### src/rtl/ibex_data_bus_arbiter.sv
// Shares the core data-memory port (req/gnt/rvalid) between the LSU and a
// secondary master (DMA/debug). The selected request is forwarded to the bus
// combinationally. An in-order owner FIFO routes each response back to the
// master that issued it, and lsu_lock_i keeps split LSU accesses atomic.
//
// Ports
//   clk_i, rst_i            clock, synchronous active-high reset
//   lsu_*_i / lsu_*_o       LSU request (addr/we/be/wdata/lock), gnt/rvalid/err
//   dma_*_i / dma_*_o       secondary master request, gnt/rvalid/err
//   rdata_o                 bus read data passed through to both masters
//   data_*_o / data_*_i     shared data bus request and response
//   outstanding_o           owner FIFO occupancy
//   spurious_rvalid_o       sticky flag: response seen with no owner queued
module ibex_data_bus_arbiter #(
    parameter int unsigned MAX_OUTSTANDING = 2
) (
    input  logic        clk_i,
    input  logic        rst_i,

    input  logic        lsu_req_i,
    input  logic [31:0] lsu_addr_i,
    input  logic        lsu_we_i,
    input  logic [3:0]  lsu_be_i,
    input  logic [31:0] lsu_wdata_i,
    input  logic        lsu_lock_i,
    output logic        lsu_gnt_o,
    output logic        lsu_rvalid_o,
    output logic        lsu_err_o,

    input  logic        dma_req_i,
    input  logic [31:0] dma_addr_i,
    input  logic        dma_we_i,
    input  logic [3:0]  dma_be_i,
    input  logic [31:0] dma_wdata_i,
    output logic        dma_gnt_o,
    output logic        dma_rvalid_o,
    output logic        dma_err_o,

    output logic [31:0] rdata_o,

    output logic        data_req_o,
    output logic [31:0] data_addr_o,
    output logic        data_we_o,
    output logic [3:0]  data_be_o,
    output logic [31:0] data_wdata_o,
    input  logic        data_gnt_i,
    input  logic        data_rvalid_i,
    input  logic        data_err_i,
    input  logic [31:0] data_rdata_i,

    output logic [2:0]  outstanding_o,
    output logic        spurious_rvalid_o
);

    localparam int unsigned PTR_W = (MAX_OUTSTANDING > 1) ? $clog2(MAX_OUTSTANDING) : 1;
    localparam logic [2:0]       DEPTH    = 3'(MAX_OUTSTANDING);
    localparam logic [PTR_W-1:0] LAST_PTR = PTR_W'(MAX_OUTSTANDING - 1);

    localparam logic [1:0] ARB_IDLE = 2'd0;
    localparam logic [1:0] ARB_LSU  = 2'd1;
    localparam logic [1:0] ARB_DMA  = 2'd2;

    // Owner id encoding: 0 = LSU, 1 = DMA (also used for the rr pointer).
    logic [1:0]       state_q, state_d;
    logic             rr_q, rr_d;
    logic             owner_q [MAX_OUTSTANDING];
    logic [PTR_W-1:0] wr_ptr_q, rd_ptr_q;
    logic [2:0]       count_q;
    logic             spurious_q;

    logic sel_dma, sel_req, fifo_full, fifo_empty, bus_req, bus_gnt, head_dma, rsp_ok;

    function automatic logic [PTR_W-1:0] ptr_inc(input logic [PTR_W-1:0] p);
        return (p == LAST_PTR) ? '0 : p + PTR_W'(1);
    endfunction

    // Requester selection: frozen owner while a request is pending, else round-robin.
    always_comb begin
        sel_dma = 1'b0;
        case (state_q)
            ARB_LSU: sel_dma = 1'b0;
            ARB_DMA: sel_dma = 1'b1;
            default: sel_dma = rr_q ? (dma_req_i | ~lsu_req_i) : (dma_req_i & ~lsu_req_i);
        endcase
    end

    assign sel_req    = sel_dma ? dma_req_i : lsu_req_i;
    assign fifo_full  = (count_q == DEPTH);
    assign fifo_empty = (count_q == 3'd0);
    // Full blocks requests regardless of a same-cycle pop: no rvalid->req path.
    assign bus_req    = sel_req & ~fifo_full & ~rst_i;
    assign bus_gnt    = bus_req & data_gnt_i;
    assign head_dma   = owner_q[rd_ptr_q];
    assign rsp_ok     = data_rvalid_i & ~fifo_empty & ~rst_i;

    // Bus-side mux.
    assign data_req_o   = bus_req;
    assign data_addr_o  = sel_dma ? dma_addr_i  : lsu_addr_i;
    assign data_we_o    = sel_dma ? dma_we_i    : lsu_we_i;
    assign data_be_o    = sel_dma ? dma_be_i    : lsu_be_i;
    assign data_wdata_o = sel_dma ? dma_wdata_i : lsu_wdata_i;

    // Master-side grant and response routing.
    assign lsu_gnt_o    = bus_gnt & ~sel_dma;
    assign dma_gnt_o    = bus_gnt &  sel_dma;
    assign lsu_rvalid_o = rsp_ok & ~head_dma;
    assign dma_rvalid_o = rsp_ok &  head_dma;
    assign lsu_err_o    = lsu_rvalid_o & data_err_i;
    assign dma_err_o    = dma_rvalid_o & data_err_i;
    assign rdata_o      = data_rdata_i;

    assign outstanding_o     = count_q;
    assign spurious_rvalid_o = spurious_q;

    // Next-state and round-robin pointer update.
    always_comb begin
        state_d = state_q;
        rr_d    = rr_q;
        case (state_q)
            ARB_IDLE: begin
                if (bus_gnt) begin
                    if (!sel_dma && lsu_lock_i) state_d = ARB_LSU;
                    else                        rr_d    = ~sel_dma;
                end else if (sel_req) begin
                    state_d = sel_dma ? ARB_DMA : ARB_LSU;
                end
            end
            ARB_LSU: begin
                if ((bus_gnt && !lsu_lock_i) || (!lsu_req_i && !lsu_lock_i)) begin
                    state_d = ARB_IDLE;
                    rr_d    = 1'b1;
                end
            end
            ARB_DMA: begin
                if (bus_gnt) begin
                    state_d = ARB_IDLE;
                    rr_d    = 1'b0;
                end
            end
            default: state_d = ARB_IDLE;
        endcase
    end

    // State, owner FIFO and sticky spurious flag.
    always_ff @(posedge clk_i) begin
        if (rst_i) begin
            state_q    <= ARB_IDLE;
            rr_q       <= 1'b0;
            wr_ptr_q   <= '0;
            rd_ptr_q   <= '0;
            count_q    <= 3'd0;
            spurious_q <= 1'b0;
            for (int i = 0; i < int'(MAX_OUTSTANDING); i++) owner_q[i] <= 1'b0;
        end else begin
            state_q <= state_d;
            rr_q    <= rr_d;
            if (bus_gnt) begin
                owner_q[wr_ptr_q] <= sel_dma;
                wr_ptr_q          <= ptr_inc(wr_ptr_q);
            end
            if (rsp_ok) rd_ptr_q <= ptr_inc(rd_ptr_q);
            case ({bus_gnt, rsp_ok})
                2'b10:   count_q <= count_q + 3'd1;
                2'b01:   count_q <= count_q - 3'd1;
                default: count_q <= count_q;
            endcase
            if (data_rvalid_i && fifo_empty) spurious_q <= 1'b1;
        end
    end

endmodule

### config.mk
export PLATFORM = ihp-sg13g2
export DESIGN_NAME = ibex_data_bus_arbiter
export DESIGN_NICKNAME = d
export VERILOG_FILES = /design/src/rtl/ibex_data_bus_arbiter.sv
export SDC_FILE = /design/constraint.sdc
export NUM_CORES = 1
export LEC_CHECK = 0
export BUFFER_PORTS_ARGS = -buffer_cell sg13g2_buf_2
export CAP_MARGIN = 30
export CORE_MARGIN = 25
export CORE_UTILIZATION = 36
export CTS_CLUSTER_DIAMETER = 200
export DETAILED_ROUTE_END_ITERATION = 10
export GPL_TIMING_DRIVEN = 0
export PLACE_DENSITY = 0.88
export SYNTH_ARGS = -nofsm -noshare
export SYNTH_HDL_FRONTEND = slang
export SYNTH_SLANG_ARGS = --single-unit
### constraint.sdc
create_clock -name clk_i -period 2 [get_ports clk_i]
set_input_delay 0.2 -clock clk_i [delete_from_list [all_inputs] [get_ports clk_i]]
set_output_delay 0.2 -clock clk_i [all_outputs]
set_load 0.005 [all_outputs]
### Yosys cells after proc, flatten, opt, wreduce, memory -nomap -nowiden

Memory sizes are Yosys's and may differ from the RTL's. A register that Yosys moved wholly into a read port is not among the register bits.
Cells that the tools add are included.
W data, S select, Z words.

| storage, ports and cells | value |
|---|---|
| register bits | 9 |
| bits of input ports | 178 |
| RAM bits | 2 |
| memories | 1 |

Memory list:

| name | depth | width | read ports | clocked after memory_dff | write ports | RTL line | source |
|---|---|---|---|---|---|---|---|
| owner_q | 2 | 1 | 1 | 1 | 2 | 66 | `logic owner_q [MAX_OUTSTANDING];` |

| cells by class | value |
|---|---|
| reduce and logical (&&, ||, !) cells | 15 |
| equal/unequal tests | 11 |
| add/sub/neg operators | 4 |
| multiplexer cells | 32 |
| bitwise gates (word level) | 19 |

Operators with widths:

| operator | count |
|---|---|
| $mux W32 | 2 |
| $mux W1 | 19 |
| $and A1 B1 Y1 | 12 |
| $mux W2 | 6 |
| $ne A2 B2 Y1 const B | 4 |
| $ne A3 B3 Y1 const B | 2 |
| $not A1 Y1 | 6 |
| $pmux W2 S3 | 1 |
| $pmux W3 S2 | 1 |
| $reduce_and A5 Y1 | 1 |
| $eq A2 B1 Y1 const B | 2 |
| $eq A2 B2 Y1 const B | 2 |
| $logic_and A1 B1 Y1 | 4 |
| $mux W4 | 1 |
| $reduce_and A4 Y1 | 1 |
| $add A3 B1 Y3 const B | 1 |
| $eq A3 B2 Y1 const B | 1 |
| $logic_not A1 Y1 | 3 |
| $logic_not A3 Y1 | 1 |
| $pmux W1 S3 | 1 |
| $reduce_bool A3 Y1 | 1 |
| $sub A3 B1 Y3 const B | 1 |
| $add A1 B1 Y1 const B | 2 |
| $logic_not A2 Y1 | 1 |
| 5 further kinds | 5 |

### Longest topological paths before layout

Gate-level depths: netlist of run 1.

| depth | value |
|---|---|
| depth after elaboration | 13 |
| gate-level depth with buffers | 6 |
| gate-level depth less buffers | 5 |

### Worst setup path after synthesis of run 1

OpenSTA, ideal clock, no wires.

| timing path | value |
|---|---|
| path type | input-to-output |
| start point | in lsu_req_i |
| end point | out data_addr_o[0] |
| setup slack | 899 ps |
| stages on the path | 6 |
| arrival time | 901 ps |
| cells stage by stage | nand2b_1 -> a221oi_1 -> or2_1 -> buf_8 -> buf_8 -> mux2_1 |

| on the way | value |
|---|---|
| word-level cells in the longest chain between the ends | 5 |
| elaborated cells between the ends (all ways) | 6 |
| those cells by class | 3 x mux; 3 x bitwise |

Ends and longest elaborated chain:

| item | RTL line | source |
|---|---|---|
| start: declaration | 20 | `input logic lsu_req_i,` |
| $not A1 Y1 * | 83 | `default: sel_dma = rr_q ? (dma_req_i \| ~lsu_req_i) : (dma_req_i & ~lsu_req_i);` |
| $and A1 B1 Y1 or $or A1 B1 Y1 (tied branches) | 83 |  |
| $mux W1 * | 83 |  |
| $pmux W1 S2 * | 80 | `case (state_q)` |
| $mux W32 * | 98 | `assign data_addr_o = sel_dma ? dma_addr_i : lsu_addr_i;` |
| end: declaration | 42 | `output logic [31:0] data_addr_o,` |

Mark *: on every way between the ends. The rest lies on a longest branch, timed or not.

### Worst setup path in the final report of run 1

| timing path | value |
|---|---|
| start point | reg state_q[1] |
| end point | out data_addr_o[28] |

| on the way | value |
|---|---|
| word-level cells in the longest chain between the ends | 3 |
| elaborated cells between the ends (all ways) | 4 |
| those cells by class | 2 x eq/ne; 2 x mux |

Ends and longest elaborated chain:

| item | RTL line | source |
|---|---|---|
| start: declaration | 64 | `logic [1:0] state_q, state_d;` |
| start signal: assignment | 155 | `state_q <= state_d;` |
| $eq A2 B2 Y1 or $eq A2 B1 Y1 (tied branches) | 80 |  |
| $pmux W1 S2 * | 80 |  |
| $mux W32 * | 98 |  |

Marks and branches as above.

==> results of run 1 <==
==> placed cells by master, fill, tap and decap left out, types with 6 or more instances in the layout <==
master and n:
a21oi_1 7, inv_1 7, nor2_1 13, buf_2 265, a221oi_1 6, buf_8 8, nand2_1 6, tiehi 12
nor2b_1 7, buf_1 36, dfrbpq_1 12, mux2_1 74
==> cell type report <==
type / instances / area (µm²) / area share, %
sequential: 12 / 588 / 10.2
buffer: 43 / 452 / 7.84
clock buffer: 3 / 43.5 / 0.756
timing repair buffer: 267 / 2420 / 42.0
inverter: 7 / 38.1 / 0.662
multi-input combinational: 153 / 2130 / 37.1
tie: 12 / 87.1 / 1.51
==> Yosys cell counts, types with 2 or more instances <==
| library cell | n | area, µm² |
|---|---|---|
| nor4_1 | 3 | 32.7 |
| nor2_1 | 13 | 94.3 |
| mux2_1 | 74 | 1340 |
| xnor2_1 | 2 | 29.0 |
| or2_1 | 3 | 27.2 |
| nor2b_1 | 7 | 63.5 |
| nor3_1 | 5 | 45.4 |
| nand2b_1 | 5 | 45.4 |
| and2_1 | 5 | 45.4 |
| or3_1 | 2 | 25.4 |
| a21oi_1 | 7 | 63.5 |
| dfrbpq_1 | 12 | 588 |
| nand2_1 | 6 | 43.5 |
| buf_8 | 8 | 189 |
| o21ai_1 | 4 | 36.3 |
| a221oi_1 | 6 | 87.1 |
| inv_1 | 7 | 38.1 |
| buf_1 | 33 | 240 |
==> final timing paths <==
kind,from,end,slack (ns),cells past startpoint
max,state_q[1],data_addr_o[28],0.17,9
min,data_rvalid_i,spurious_rvalid_o,0.24,3
max reg2reg,state_q[1],owner_q[0],0.59,8
min reg2reg,spurious_rvalid_o,spurious_rvalid_o,0.29,2
==> power groups by stage <==
stage               Clock [mW]  Sequential [mW]  Combinational [mW]
finish                   0.104            0.390                1.48
CTS                      0.106            0.390                1.47
global placement             0            0.393                1.40
global route             0.117            0.394                1.57
detailed placement           0            0.394                1.46
floorplan                    0            0.387               0.875
==> critical path, stage by stage (launching register included) <==
cell and delay (ns):
dfrbpq_1 0.23, inv_1 0.07, a221oi_1 0.22, or2_1 0.14, buf_8 0.08, buf_2 0.17
buf_8 0.12, buf_2 0.14, mux2_1 0.19, buf_2 0.09
==> registers in the layout, indices dropped and copies added, names as in the netlist, named ones only <==
register,flops
outstanding_o,3
owner_q,2
state_q,2
rd_ptr_q,1
rr_q,1
spurious_rvalid_o,1
wr_ptr_q,1
==> through the flow <==
| stage | utilization [%] | instances | power [mW] |
|---|---|---|---|
| after floorplan | - | 227 | 1.26 |
| after global placement | 66.0 | 484 | 1.80 |
| after detailed placement | 66.8 | 494 | 1.86 |
| after CTS | 67.3 | 497 | 1.96 |
| after global routing | 67.5 | 497 | 2.08 |
| final | 67.5 | 497 | 1.97 |
==> per-layer routing <==
layer | track usage, % | share of wire [%] | up-vias
Metal5 | 0.0839 | 0.20 | -
Metal4 | 1.18 | 4.5 | 2
Metal3 | 18.4 | 45 | 108
Metal2 | 27.1 | 51 | 1177
Metal1 | - | - | 1286
==> logic make-up (layout without fill, tap and decap cells) <==
logic type	Yosys count	count (layout)	synth area share [%]
flip-flops	12	12	18.3
XOR/XNOR	3	3	1.35
buffers and inverters	50	320	15.2
AO/OA/AOI/OAI	19	19	6.65
multiplexers	74	74	41.7
other	1	12	0.225
AND/OR/NAND/NOR	57	57	16.6
==> repair_timing <==
action,CTS,global route
endpoints found under the setup margin,45,45
resized for setup,1,6
hold buffers,0,0
endpoints found under the hold margin,0,0
==> results.md, run 1 <==
* Outcome: finished clean
* Sequential fraction of the synthesis area at 18.3%
* CTS tree: done
* Skew-Pair Late Insertion Delay at 0.17 ns
* Area Overhead vs Synth at 78.9%
* Vias in the first global route at 2509
* Metal3 WL at 8360 µm
* Place WS at 0.0809 ns
* Setup repair bufs after CTS at 0
* Critical path fanouts, max at 8
* Critical Path Sink Type: output port
* Remaining DRCs at 0
* Die Area at 20900 µm²
* RSZ-0062 raised after global routing: false
* CP Data Arrival Time at 1.63 ns
* Seq cells post-synth at 12
* Max-fanout violation count at 0
* Reg power frac at 19.7%
* Cell internal pwr at 1.32 mW
* Die height at 145 µm
* Routed length on Metal2 at 9500 µm
* Worst Hold Class: input port to register
* Wirelength per Cell at 37.7 µm
* Mapped cell area at 3220 µm²
* NumNets Final at 677
* Cts bufs inserted at 3
* Top FF cell, synth: dfrbpq_1
* Max VDD drop at 4.28 mV
* DR vias at 2573
* Fraction of layout cells with a size suffix above 1 at 56.9%
* Setup TNS Final at 0 ns
* Initial antenna violation count at 0
* Setup Viol. Count Final at 0
* Tap Count at 0
* Vias per std cell at 5.18
* Clock root buffer: buf_4
* Total GRT Usage at 11.4%
* WL Metal4 at 845 µm
* Filler Cells Inserted at 415
* Clock Sinks at 12
* DRT iter0 DRCs at 142
* Clock power share at 5.3%
* CTS clk-pin slew, worst paths at 0.04 ns
* Yosys cell types at 32
* Post-route setup slack at 0.173 ns
* Detailed Place HPWL at 17700 µm
* CTS Buffer Depth at 2
* Max Slew Vio Count at 0
* Measured slew at the worst slew-check pin at 0.262 ns
* Fin crit period at 1.83 ns
* Combinational share of power at 75.0%
* FMAX at 547 MHz
* Slew Limit Headroom at 89.6%
* # diodes at 0
* Port Buffers at 257
* FP Rows at 24
* Switch share at 32.9%
* Initial core utilization at 37.7%
* Routed Antenna Nets at 0
* PwrDens at 343 nW/µm²
* Ports at 290
* CP Class: register to output port
* Max Cap Viol at 0
* Largest net degree at the start of global routing at 9
* Leakage Power at 228 nW
* Ys Warns at 1
* WL final at 18700 µm
* Final Hold Slack at 0.240 ns
* Placed Area at 5700 µm²
* Endpoints failing hold at 0
* CORE AREA at 8530 µm²
* Die Width at 145 µm
* DR pass1 iterations at 4
* GRT overflow at 0
* Startpoint Class: register
* GP Congestion at 0.780
* H-tree depth at 1
* Final period util at 91.4%
* Global-route wire length before repair at 24900 µm
* Clk_skew at 0.000611 ns
* Critical Path RT at 1.80 ns
* Final instance area at 5760 µm²
* Post-Synthesis Cells at 216
* Switch Pwr at 0.649 mW
* Synth Area per Inst at 14.9 µm²
(Power assumes the default switching activity.)
==> run 2, diff against run 1 <==
==> constraint.sdc (replaced) <==
create_clock -name clk_i -period 2.28 [get_ports clk_i]
set_input_delay 0.228 -clock clk_i [delete_from_list [all_inputs] [get_ports clk_i]]
set_output_delay 0.228 -clock clk_i [all_outputs]
set_load 0.005 [all_outputs]
==> results.md, run 2 (synthesis results as in run 1) <==
* Outcome: finished clean
* CTS tree: done
* Reg2reg start: state_q[1]
* CTS Buffer Depth at 2 (unchanged)
* Setup TNS Final at 0 ns (unchanged)
* CP Launch Point: state_q[1]
* Cts repair resizes at 0 (-1)
* Leakage Power at 228 nW (+0.10%)
* Endpoints failing hold at 0 (unchanged)
* # diodes at 0 (unchanged)
* GP Congestion at 0.780 (unchanged)
* Filler Cells Inserted at 416 (+0.24%)
* CORE AREA at 8530 µm² (unchanged)
* Max-fanout violation count at 0 (unchanged)
* H-tree depth at 1 (unchanged)
* Worst setup path end: data_addr_o[14]
* WL final at 18700 µm (-0.14%)
* Max VDD drop at 3.75 mV (-12%)
* RSZ-0062 raised after global routing: false
* Clock Sinks at 12 (unchanged)
* Max Cap Viol at 0 (unchanged)
* Cts-stage hold buffer count at 0 (unchanged)
* Remaining DRCs at 0 (unchanged)
* Startpoint Class: register
* Max reg flops at 3 (unchanged)
* Wirelength per Cell at 37.7 µm (-0.14%)
* Vias per std cell at 5.16 (-0.31%)
* Routed Antenna Nets at 0 (unchanged)
* Setup repair bufs after CTS at 0 (unchanged)
* Ports at 290 (unchanged)
* Die height at 145 µm (unchanged)
* R2r endpoint: owner_q[0]
* Tap Count at 0 (unchanged)
* Port Buffers at 257 (unchanged)
* Commonest non-fill, non-tap cells in the layout: buf_2 (258), mux2_1 (74), buf_1 (43)
* NumNets Final at 677 (unchanged)
* Clk_skew at 0.000706 ns (+0.0000957 ns)
* Reg2Reg Setup Slack at 0.65 ns (+0.06 ns)
* Max Slew Vio Count at 0 (unchanged)
* Skew-Pair Late Insertion Delay at 0.17 ns (about the same)
* GRT overflow at 0 (unchanged)
* Final period util at 91.4%
* Critical path fanouts, max at 8 (unchanged)
* Measured slew at the worst slew-check pin at 0.311 ns (+0.0490 ns)
* Worst Hold Class: input port to register
* Detailed Place HPWL at 17700 µm (unchanged)
* Placed Cells at 494 (unchanged)
* Largest net degree at the start of global routing at 9 (unchanged)
* FP Rows at 24 (unchanged)
* Critical Path RT at 2.05 ns (+0.25 ns)
* Slew Limit Headroom at 87.6% (-2.0 points)
* Global-route wire length before repair at 24800 µm (about the same)
* DR pass1 iterations at 4 (unchanged)
* Initial core utilization at 37.7% (unchanged)
* Final Util at 67.3% (-0.15 points)
* Clock root buffer: buf_4
* DRT iter0 DRCs at 127 (-11%)
* Area Overhead vs Synth at 78.5%
* Total GRT Usage at 11.4% (unchanged)
* Hold Path Depth at 3 (unchanged)
* Final Hold Slack at 0.268 ns (+0.0280 ns)
* Leading cell type in the layout, fill and taps excluded: buf_2
* FMAX at 480 MHz
* Cts bufs inserted at 3 (unchanged)
* PwrDens at 299 nW/µm² (-13%)
* Die Area at 20900 µm² (unchanged)
* R2R depth at 8 (unchanged)
* Fin crit period at 2.08 ns
* Initial antenna violation count at 0 (unchanged)
* Non-Filler Instances at 497 (unchanged)
* Die Width at 145 µm (unchanged)
* CP Class: register to output port
* Fraction of layout cells with a size suffix above 1 at 55.5% (-1.4 points)
* DR vias at 2565 (-0.31%)
* CTS clk-pin slew, worst paths at 0.04 ns (about the same)
* Critical Path Sink Type: output port
* Setup Viol. Count Final at 0 (unchanged)
* Vias in the first global route at 2503 (-0.24%)
* CP Data Arrival Time at 1.86 ns (+0.23 ns)
==> run 2: through the flow <==
| step | instance area (µm²) | worst slack [ns] | total power [mW] |
|---|---|---|---|
| floorplan | 3300 | 1.12 | 1.11 |
| global placement | 5630 | 0.885 | 1.58 |
| detailed placement | 5700 | 0.305 | 1.63 |
| CTS | 5750 | 0.190 | 1.72 |
| global route | 5750 | 0.0668 | 1.82 |
| finish | 5750 | 0.195 | 1.72 |
==> run 2: layer usage <==
metal | global-route usage [%] | vias up | routed length [µm]
Metal1 | - | 1289 | -
Metal2 | 27.1 | 1170 | 9560
Metal3 | 18.4 | 104 | 8350
Metal4 | 1.18 | 2 | 773
Metal5 | 0.0839 | - | 38
==> run 2: area by class of cell <==
cell class              instances  area (µm²)  area share (%)
plain buffers                  43         452            7.86
flip-flops and latches         12         588            10.2
clock buffers                   3        43.5           0.758
multi-input cells             153        2130            37.1
inverters                       7        38.1           0.663
tie cells                      12        87.1            1.52
repair buffers                267        2400            41.8
==> run 2: where the power goes <==
part	internal (mW)	total, mW	switching [mW]
sequential	0.323	0.342	0.0188
clock	0.0484	0.0912	0.0427
combinational	0.782	1.29	0.506
total	1.15	1.72	0.568
==> run 2: critical path, stage by stage, from the launching register on <==
cell	delay, ns
dfrbpq_1	0.24
inv_1	0.07
a221oi_1	0.22
or2_1	0.14
buf_8	0.08
buf_1	0.26
buf_8	0.16
buf_1	0.22
mux2_1	0.21
buf_2	0.09
==> run 2: worst min path at each step <==
stage	slack, ns	to	start
6_report	0.27	spurious_rvalid_o	data_rvalid_i
3_3_place_gp	0.27	spurious_rvalid_o	spurious_rvalid_o
4_1_cts	0.26	spurious_rvalid_o	data_rvalid_i
2_1_floorplan	0.27	spurious_rvalid_o	spurious_rvalid_o
5_1_grt	0.27	spurious_rvalid_o	data_rvalid_i
3_5_place_dp	0.28	spurious_rvalid_o	spurious_rvalid_o
